--- src/rtl/cache_sim_pkg.sv ---
// Shared definitions for the cache simulator front end: command codes,
// address field widths, the trace record type and the legal-command filter.
package cache_sim_pkg;

    localparam logic [3:0] CMD_READ      = 4'd0;
    localparam logic [3:0] CMD_WRITE     = 4'd1;
    localparam logic [3:0] CMD_IFETCH    = 4'd2;
    localparam logic [3:0] CMD_INVAL     = 4'd3;
    localparam logic [3:0] CMD_SNOOP_REQ = 4'd4;
    localparam logic [3:0] CMD_CLEAR     = 4'd8;
    localparam logic [3:0] CMD_PRINT     = 4'd9;

    localparam int TAG_W    = 12;
    localparam int INDEX_W  = 14;
    localparam int OFFSET_W = 6;

    typedef struct packed {
        logic [3:0]  cmd;
        logic [31:0] addr;
    } trace_rec_t;

    typedef enum logic [1:0] {
        ST_IDLE       = 2'd0,
        ST_ISSUE      = 2'd1,
        ST_CLEAR_WAIT = 2'd2
    } seq_state_t;

    function automatic logic is_legal_cmd(input logic [3:0] cmd);
        logic legal_s;
        case (cmd)
            CMD_READ, CMD_WRITE, CMD_IFETCH, CMD_INVAL,
            CMD_SNOOP_REQ, CMD_CLEAR, CMD_PRINT: legal_s = 1'b1;
            default:                             legal_s = 1'b0;
        endcase
        return legal_s;
    endfunction

endpackage

--- src/rtl/sync_fifo.sv ---
// Single-clock FIFO with extra wrap bit on each pointer to tell full from empty.
module sync_fifo #(
    parameter int WIDTH = 36,
    parameter int DEPTH = 4
) (
    input  logic             clk,
    input  logic             rst_n,
    input  logic             push,
    input  logic             pop,
    input  logic [WIDTH-1:0] wdata,
    output logic [WIDTH-1:0] rdata,
    output logic             full,
    output logic             empty
);
    localparam int AW = $clog2(DEPTH);

    logic [WIDTH-1:0] mem_r [DEPTH];
    logic [AW:0]      wr_ptr_r;
    logic [AW:0]      rd_ptr_r;

    assign empty = (wr_ptr_r == rd_ptr_r);
    assign full  = (wr_ptr_r[AW] != rd_ptr_r[AW]) && (wr_ptr_r[AW-1:0] == rd_ptr_r[AW-1:0]);
    assign rdata = mem_r[rd_ptr_r[AW-1:0]];

    // Pointer advance; writes are blocked while full, reads while empty.
    always_ff @(posedge clk or negedge rst_n) begin
        if (!rst_n) begin
            wr_ptr_r <= '0;
            rd_ptr_r <= '0;
        end else begin
            if (push && !full) begin
                wr_ptr_r <= wr_ptr_r + (AW+1)'(1);
            end else begin
                wr_ptr_r <= wr_ptr_r;
            end
            if (pop && !empty) begin
                rd_ptr_r <= rd_ptr_r + (AW+1)'(1);
            end else begin
                rd_ptr_r <= rd_ptr_r;
            end
        end
    end

    // Storage array, written only on an accepted push.
    always_ff @(posedge clk) begin
        if (push && !full) begin
            mem_r[wr_ptr_r[AW-1:0]] <= wdata;
        end
    end

endmodule

--- src/rtl/trace_request_sequencer.sv ---
// Buffers trace records, filters illegal codes and issues one numbered
// request per handshake to the data cache, with a quiet period after clear-all.
module trace_request_sequencer
    import cache_sim_pkg::*;
#(
    parameter int DEPTH        = 4,
    parameter int CLEAR_CYCLES = 2
) (
    input  logic                clk,
    input  logic                rst_n,
    input  logic                in_valid,
    output logic                in_ready,
    input  logic [3:0]          in_cmd,
    input  logic [31:0]         in_addr,
    output logic                req_valid,
    input  logic                req_ready,
    output logic [3:0]          instruction,
    output logic [TAG_W-1:0]    tag,
    output logic [INDEX_W-1:0]  index,
    output logic [OFFSET_W-1:0] byte_offset,
    output logic [31:0]         iteration,
    output logic                print_stats,
    output logic [15:0]         drop_count,
    output logic                busy
);
    localparam int CNT_W = $clog2(CLEAR_CYCLES + 1);

    trace_rec_t       wr_rec_s;
    trace_rec_t       head_s;
    logic             fifo_full_s;
    logic             fifo_empty_s;
    logic             accept_s;
    logic             push_s;
    logic             load_s;
    logic             hs_s;
    seq_state_t       state_r;
    seq_state_t       state_nxt_s;
    logic [CNT_W-1:0] clr_cnt_r;
    logic [CNT_W-1:0] clr_cnt_nxt_s;
    logic [3:0]       instr_r;
    logic [31:0]      addr_r;
    logic [31:0]      iter_r;
    logic [15:0]      drop_r;

    assign accept_s = in_valid && !fifo_full_s;
    assign push_s   = accept_s && is_legal_cmd(in_cmd);
    assign wr_rec_s = '{cmd: in_cmd, addr: in_addr};
    assign hs_s     = (state_r == ST_ISSUE) && req_ready;

    sync_fifo #(
        .WIDTH ($bits(trace_rec_t)),
        .DEPTH (DEPTH)
    ) u_fifo (
        .clk   (clk),
        .rst_n (rst_n),
        .push  (push_s),
        .pop   (load_s),
        .wdata (wr_rec_s),
        .rdata (head_s),
        .full  (fifo_full_s),
        .empty (fifo_empty_s)
    );

    // Next-state logic; load_s pops the FIFO head into the request register.
    // The final quiet cycle may already load, so the gap is exactly CLEAR_CYCLES.
    always_comb begin
        state_nxt_s   = state_r;
        clr_cnt_nxt_s = clr_cnt_r;
        load_s        = 1'b0;
        case (state_r)
            ST_IDLE: begin
                if (!fifo_empty_s) begin
                    load_s      = 1'b1;
                    state_nxt_s = ST_ISSUE;
                end else begin
                    state_nxt_s = ST_IDLE;
                end
            end
            ST_ISSUE: begin
                if (!hs_s) begin
                    state_nxt_s = ST_ISSUE;
                end else if (instr_r == CMD_CLEAR) begin
                    state_nxt_s   = ST_CLEAR_WAIT;
                    clr_cnt_nxt_s = CNT_W'(CLEAR_CYCLES);
                end else if (!fifo_empty_s) begin
                    load_s      = 1'b1;
                    state_nxt_s = ST_ISSUE;
                end else begin
                    state_nxt_s = ST_IDLE;
                end
            end
            ST_CLEAR_WAIT: begin
                clr_cnt_nxt_s = clr_cnt_r - CNT_W'(1);
                if (clr_cnt_r != CNT_W'(1)) begin
                    state_nxt_s = ST_CLEAR_WAIT;
                end else if (!fifo_empty_s) begin
                    load_s      = 1'b1;
                    state_nxt_s = ST_ISSUE;
                end else begin
                    state_nxt_s = ST_IDLE;
                end
            end
            default: begin
                state_nxt_s   = ST_IDLE;
                clr_cnt_nxt_s = '0;
            end
        endcase
    end

    // State and quiet-period counter registers.
    always_ff @(posedge clk or negedge rst_n) begin
        if (!rst_n) begin
            state_r   <= ST_IDLE;
            clr_cnt_r <= '0;
        end else begin
            state_r   <= state_nxt_s;
            clr_cnt_r <= clr_cnt_nxt_s;
        end
    end

    // Request register: holds the presented record until the next load.
    always_ff @(posedge clk or negedge rst_n) begin
        if (!rst_n) begin
            instr_r <= 4'd0;
            addr_r  <= 32'd0;
        end else if (load_s) begin
            instr_r <= head_s.cmd;
            addr_r  <= head_s.addr;
        end else begin
            instr_r <= instr_r;
            addr_r  <= addr_r;
        end
    end

    // Iteration advances on every request handshake and wraps naturally.
    always_ff @(posedge clk or negedge rst_n) begin
        if (!rst_n) begin
            iter_r <= 32'd0;
        end else if (hs_s) begin
            iter_r <= iter_r + 32'd1;
        end else begin
            iter_r <= iter_r;
        end
    end

    // Saturating count of illegal codes taken at the input handshake.
    always_ff @(posedge clk or negedge rst_n) begin
        if (!rst_n) begin
            drop_r <= 16'd0;
        end else if (accept_s && !is_legal_cmd(in_cmd) && (drop_r != 16'hFFFF)) begin
            drop_r <= drop_r + 16'd1;
        end else begin
            drop_r <= drop_r;
        end
    end

    assign in_ready    = !fifo_full_s;
    assign req_valid   = (state_r == ST_ISSUE);
    assign instruction = instr_r;
    assign tag         = addr_r[31:20];
    assign index       = addr_r[19:6];
    assign byte_offset = addr_r[5:0];
    assign iteration   = iter_r;
    assign print_stats = hs_s && (instr_r == CMD_PRINT);
    assign drop_count  = drop_r;
    assign busy        = !fifo_empty_s || (state_r != ST_IDLE);

endmodule

--- config.mk ---
export PLATFORM = ihp-sg13g2
export DESIGN_NAME = trace_request_sequencer
export DESIGN_NICKNAME = d
export VERILOG_FILES = /design/src/rtl/cache_sim_pkg.sv /design/src/rtl/sync_fifo.sv /design/src/rtl/trace_request_sequencer.sv
export SDC_FILE = /design/constraint.sdc
export NUM_CORES = 1
export LEC_CHECK = 0
export BUFFER_PORTS_ARGS = -buffer_cell sg13g2_buf_2
export CAP_MARGIN = 20
export CORE_UTILIZATION = 58
export DETAILED_ROUTE_END_ITERATION = 6
export HOLD_SLACK_MARGIN = 0.06
export PLACE_DENSITY = 0.86
export REMOVE_ABC_BUFFERS = 1
export SYNTH_ARGS = -nofsm -noshare
export SYNTH_HDL_FRONTEND = slang
export SYNTH_SLANG_ARGS = --single-unit
--- constraint.sdc ---
create_clock -name clk -period 1.9 [get_ports clk]
set_input_delay 0.19 -clock clk [delete_from_list [all_inputs] [get_ports clk]]
set_output_delay 0.19 -clock clk [all_outputs]
set_load 0.02 [all_outputs]
---- Yosys cells after proc, flatten, opt, wreduce, memory -nomap -nowiden ----
Memories as Yosys holds them, arrays and structs flattened. A register that Yosys moved wholly into a read port is not among the register bits.
Index checks and enable logic that the tools add are counted.
operators by class
  $add $sub $neg .......................... 5
  bitwise logic cells ..................... 1
  reduce and logical (&&, ||, !) cells .... 19
  equality and inequality tests ........... 17
  mux-type cells .......................... 16
operator list
  kind                   number
  $add 32x1->32 const B  1
  $add 16x1->16 const B  1
  $eq 4x4->1 const B     4
  $ne 16x16->1 const B   1
  $pmux 2 s3             2
  $mux 2                 5
  $logic_and 1x1->1      9
  $eq 4x2->1 const B     2
  $mux 1                 8
  $reduce_or 7->1        1
  $add 3x1->3 const B    2
  $ne 2x1->1 const B     3
  $eq 4x1->1 const B     1
  $eq 4x3->1 const B     1
  $logic_not 1->1        4
  $logic_not 4->1        1
  $eq 3x3->1             1
  $pmux 1 s3             1
  $reduce_and 3->1       1
  $eq 2x1->1 const B     1
  $eq 2x2->1             1
  $eq 2x2->1 const B     1
  $logic_not 2->1        1
  $reduce_bool 2->1      1
  4 further kinds        4
storage, ports and cells
  memories ................................ 1
  memory bits (writable) .................. 144
  register bits after elaboration ......... 58
  output and inout port bits .............. 88
  bits of input ports ..................... 40
memories
  memory        depth  bits a word  read ports  clocked after memory_dff  wr ports  RTL line         text
  u_fifo.mem_r  4      36           1           1                         1         sync_fifo.sv:17  logic [WIDTH-1:0] mem_r [DEPTH];

---- Depth between registers and ports, before layout ----
  word-level depth ........................ 8
  depth in mapped cells ................... 9

---- By module ----
Synthesis repeated with hierarchy kept, for this count alone.
second synthesis, totals
  cells, all modules ...................... 682
  area, all modules ....................... 18931.4 µm²
modules (own cells, without submodules)
  module                   area an instance (µm²)  cells an instance  instances
  sync_fifo                12103.9                 389                1
  trace_request_sequencer  6827.5                  293                1

---- Worst setup path before layout ----
OpenSTA, ideal clock, no wires.
  path kind ............................... flip-flop to flip-flop
  from .................................... register iter_r[0] (netlist: iteration[0])
  to ...................................... register iter_r[23] (netlist: iteration[23])
  path slack .............................. 476 ps
  required time ........................... 1775 ps
  buffers on the path ..................... 1
  arrival time ............................ 1299 ps
  stages on the path, launching flop included .. 7
  clock period less this slack ............ 1424 ps
  cells stage by stage .................... dfrbpq_1 > and4_1 > buf_8 > nand4_1 > nor4_2 > nand4_1 > xnor2_1
on the way
  cells in the longest elaborated chain, start to end .. 1
ends and longest elaborated chain
  element                   RTL line                        text
  start: declaration        trace_request_sequencer.sv:42   logic [31:0] iter_r;
  start signal: assignment  trace_request_sequencer.sv:140  iter_r <= iter_r + 32'd1;
  start signal: assignment  trace_request_sequencer.sv:142  iter_r <= iter_r;
  $add 32x1->32             trace_request_sequencer.sv:140
No other way between the ends.
A chain may end at the register's enable or synchronous reset.

---- Worst setup path in the final report ----
  from .................................... register u_fifo.rd_ptr_r[1]
  to ...................................... memory u_fifo.mem_r[0][26]
on the way
  cells in the longest elaborated chain, start to end .. 8
ends and longest elaborated chain
  element                         RTL line                                        text
  start: declaration              sync_fifo.sv:19                                 logic [AW:0] rd_ptr_r;
  start signal: assignment        sync_fifo.sv:37                                 rd_ptr_r <= rd_ptr_r + (AW+1)'(1);
  start signal: assignment        sync_fifo.sv:39                                 rd_ptr_r <= rd_ptr_r;
  $eq 2x2->1 *                    sync_fifo.sv:22                                 assign full = (wr_ptr_r[AW] != rd_ptr_r[AW]) && (wr_ptr_r[AW-1:0] == rd_ptr_r[AW-1:0]);
  $logic_and 1x1->1 *             sync_fifo.sv:22
  $logic_not 1->1 *               sync_fifo.sv:46, trace_request_sequencer.sv:45
  $logic_and 1x1->1               trace_request_sequencer.sv:45                   assign accept_s = in_valid && !fifo_full_s;
  $logic_and 1x1->1               trace_request_sequencer.sv:46                   assign push_s = accept_s && is_legal_cmd(in_cmd);
  $logic_and 1x1->1 *             sync_fifo.sv:46                                 if (push && !full) begin
  $mux 1 *                        sync_fifo.sv:46
  $mux 1 (implied by the code) *  sync_fifo.sv:47                                 mem_r[wr_ptr_r[AW-1:0]] <= wdata;
  end: declaration                sync_fifo.sv:17
Mark *: on every way between the ends. The rest lies on a longest branch, timed or not.

==> results by group <==
Worst setup path
  • Data required, critical path: 2.07 ns
  • Worst-path cell with the longest stage delay: sg13g2_buf_1
  • CP arrival: between 1.5 and 2 ns
  • Worst path buffer plus inverter count: 2
  • Critical path's top delay family: buffers and inverters
  • Biggest fanout along the worst timing path: 8
  • Type of element launching the critical path: flip-flop
  • Type of destination of the critical path: flip-flop
  • Source of the worst register-to-register timing path: u_fifo.rd_ptr_r[1]
  • End of the worst register-to-register path: u_fifo.mem_r[0][26]
  • Number of cells on the worst reg-to-reg path: 7
  • Start-to-end type of the worst setup path: flip-flop to flip-flop
  • Cells traversed along the worst timing path: xnor2_1 -> nand3b_1 -> nand2_1 -> nor4_1 -> buf_1 -> buf_2 -> mux2_1
  • Reg-to-reg slack, setup: 0.25 ns
  • Biggest cell delay along the critical path: 0.29 ns

Power
  • Combinational group share of total power: 23.9%
  • Cell internal power dissipation: roughly 15 mW
  • Fraction of power consumed by the clock network: a little over a fifth
  • Fraction of power spent switching nets: a little over a fifth
  • Power per cell area: approximately 850 nW/um^2
  • Peak ir drop on the vdd network: between 0.006 and 0.007 V
  • Switching Power: about 4.1 mW
  • Leakage dissipation: between 700 and 800 nW
  • Flop pwr share: 54.4%

Drt
  • Post-detailed-route wirelength per cell: 30.1 um
  • Via count: ~6000
  • Wire length after detailed routing: about 31 mm
  • Count of antenna-violating nets left after detailed routing: 0
  • Number of DRC violations after detailed routing: 0
  • Pre-antenna DRT Iters: 4
  • Initial detailed-routing violation count: 214
  • Number of vias per cell after detailed routing: 5.91

Layout
  • Final antenna diode count: 0
  • Fraction of final layout cells sized beyond drive strength 1: 18.5%
  • Layout fillers: 1277
  • Finished Core Util: a little under three quarters
  • Non-filler instance count after layout: 1031
  • Area of combinational cells with multiple inputs: around 6700 um^2
  • Nets: 1070
  • Register Area: 11700 um^2
  • Area added between synthesis and finish: 20.4%

Logic synthesis
  • Number of warning messages in the yosys log: 1
  • Fraction of the yosys area taken by sequential cells: about three fifths
  • Gate Count Post-Synth: 703
  • Cell area after synthesis: 19000 um^2
  • Top-area cell type share of the netlist area: 61.5%
  • Flop and latch count out of synthesis: 238
  • Mean cell area of the mapped netlist: 27.0 um^2
  • Most used standard cell by instance count after synthesis: sg13g2_dfrbpq_1
  • Synth top cells by count: 238 x sg13g2_dfrbpq_1, 181 x sg13g2_mux2_1, 41 x sg13g2_xnor2_1
  • Unique cell type count in the Yosys netlist: 32
  • Top area cells in the synthesized netlist: sg13g2_dfrbpq_1 61%, sg13g2_mux2_1 17%, sg13g2_mux4_1 7.2%
  • Synth area leader: sg13g2_dfrbpq_1
  • Top_reg_cell synth: sg13g2_dfrbpq_1

Clock tree
  • Number of instances resized during post-cts repair: 0
  • Level count of the clock H-tree: 3
  • Clock root cell: sg13g2_buf_8
  • Number of sinks on the clock net: 238
  • CTS tree: built
  • Total clock buffers created by CTS: 39
  • Maximum buffer depth of the clock tree: 3
  • Clock network latency to the later pin of the worst-skew pair: 0.29 ns
  • Hold_buf cts: 0
  • CTS clock-pin slew for the worst setup and hold paths: 0.02 ns
  • Post-CTS Setup Repair Bufs: 0

Timing
  • Pins over their fanout limit: 0
  • Final critical-path share of the clock period: about 87%
  • RSZ-0062 raised after global routing: no
  • Final setup viols: 0
  • F_max: between 600 and 700 MHz
  • Clk_skew: 0.00603 ns
  • Number of failing hold endpoints at the final stage: 0
  • Final count of pins violating max slew: 0
  • Minimum hold slack: ~0.12 ns
  • Actual slew at the worst max-slew pin: 0.435 ns
  • Worst slew margin relative to its limit: ~83%
  • Minimum period implied by the final worst setup slack: 1.65 ns

Global route
  • Global routing usage on Metal4: 0.114%
  • GR Util All Layers: under 10%
  • Wire length of the first global-routing pass: 47.9 mm
  • Number of antenna violations at the first check in global routing: 0
  • Vias in the first global route: about 6800
  • Maximum number of pins on one net before global-route repair: 9
  • Congestion Overflow GR: 0
  • Metal3 track demand over resource: 14.6%
  • Layer with the highest usage: Metal2
  • Metal2 track utilization from global routing: a little over a fifth

Floorplanning
  • Number of placement rows: 47
  • Tapcells: 0
  • Y dimension of the die: roughly 220 um
  • Width of the chip: 216 um
  • Floorplan die area: around 47000 um^2
  • Core footprint: between 30000 and 40000 um^2
  • Number of primary I/O pins: 128
  • Initial standard-cell utilization of the core: ~59%

Flow run
  • Max-cap violations: 0

Min path
  • Endpoint, Worst Hold: u_fifo.mem_r[2][12]
  • Count of cells along the worst hold path: 2
  • Hold path startpoint: in_addr[12]
  • Path category of the worst min-delay check: primary input to flip-flop

Place
  • HPWL Detailed: ~23 mm
  • Port Buffer Count: about 130
  • Final weighted congestion of routability-driven global placement: 0.504
  • Instance count after placement with tap cells included: 989

Run status
  • Status: finished, final reports clean
metrics by stage:
step	setup slack [ns]	cell area, um^2	power [mW]	setup TNS (ns)
after floorplan	-2.69	19500	14.2	-352.26
after global placement	0.312	21200	15.2	0
after detailed placement	0.247	21200	15.3	0
after CTS	0.252	22800	19.6	0
after global routing	0.118	22800	20.2	0
final	0.252	22800	19.5	0
per-layer routing:
metal / wire length, um / part of all wire (%) / vias to the layer above
Metal3: 14100 / 45 / 92
Metal5: 0 / 0 / -
Metal1: - / - / 3263
Metal4: 453 / 1.5 / 0
Metal2: 16500 / 53 / 2740
logic make-up after synthesis:
kind of cell	after synthesis	share of synthesized area, %
flops	238	61.5
mux	217	24.6
simple gates	118	6.14
buf+inv	63	3.02
xor+xnor	54	4.13
compound gates	12	0.603
other cells	1	0.0383
power by group through the flow:
| stage | registers, mW | logic [mW] | clock network, mW |
|---|---|---|---|
| detailed placement | 10.7 | 4.67 | 0 |
| finish | 10.6 | 4.66 | 4.22 |
| floorplan | 10.8 | 3.42 | 0 |
| global placement | 10.6 | 4.55 | 0 |
| CTS | 10.6 | 4.69 | 4.26 |
| global route | 10.8 | 4.99 | 4.42 |
cells in the final DEF (no fill, tap or decap), drive strengths merged, types with 4 or more instances in the layout:
master,synthesis,routed
dfrbpq,238,238
buf,47,231
mux2,181,181
tiehi,1,144
xnor2,41,41
mux4,36,36
nand2,23,23
nand3,19,19
inv,16,17
nand4,14,14
xor2,13,13
and2,12,12
nor2,11,11
nor3,11,11
and4,9,9
nor4,7,7
o21ai,6,6
a21oi,4,4
nor2b,4,4
sequential cells by signal (all words and copies together) (netlist names):
register,count
u_fifo.wr_ptr_r,3
addr_r,32
u_fifo.mem_r,144
instruction,4
drop_count,16
iteration,32
u_fifo.rd_ptr_r,3
clr_cnt_r,2
state_r,2
area by class of cell:
type | count | share of cell area [%]
Clock buffer | 41 | 7.29
Clock inverter | 1 | 0.0318
Inverter | 16 | 0.381
Multi-Input combinational cell | 401 | 29.4
Sequential cell | 238 | 51.1
Tie cell | 144 | 4.58
Timing Repair Buffer | 190 | 7.22
worst max path at each step:
stage | start | to | slack [ns] | depth (start not counted)
3_3_place_gp | in_cmd[1] | u_fifo.mem_r[1][25] | 0.31 | 8
5_1_grt | u_fifo.rd_ptr_r[1] | u_fifo.mem_r[0][26] | 0.12 | 7
3_5_place_dp | in_cmd[1] | u_fifo.mem_r[1][13] | 0.25 | 8
2_1_floorplan | u_fifo.rd_ptr_r[0] | u_fifo.mem_r[0][0] | -2.69 | 5
4_1_cts | u_fifo.rd_ptr_r[1] | u_fifo.mem_r[0][26] | 0.25 | 7
6_report | u_fifo.rd_ptr_r[1] | u_fifo.mem_r[0][26] | 0.25 | 7
Note: power is estimated with default switching activity, not from simulation.
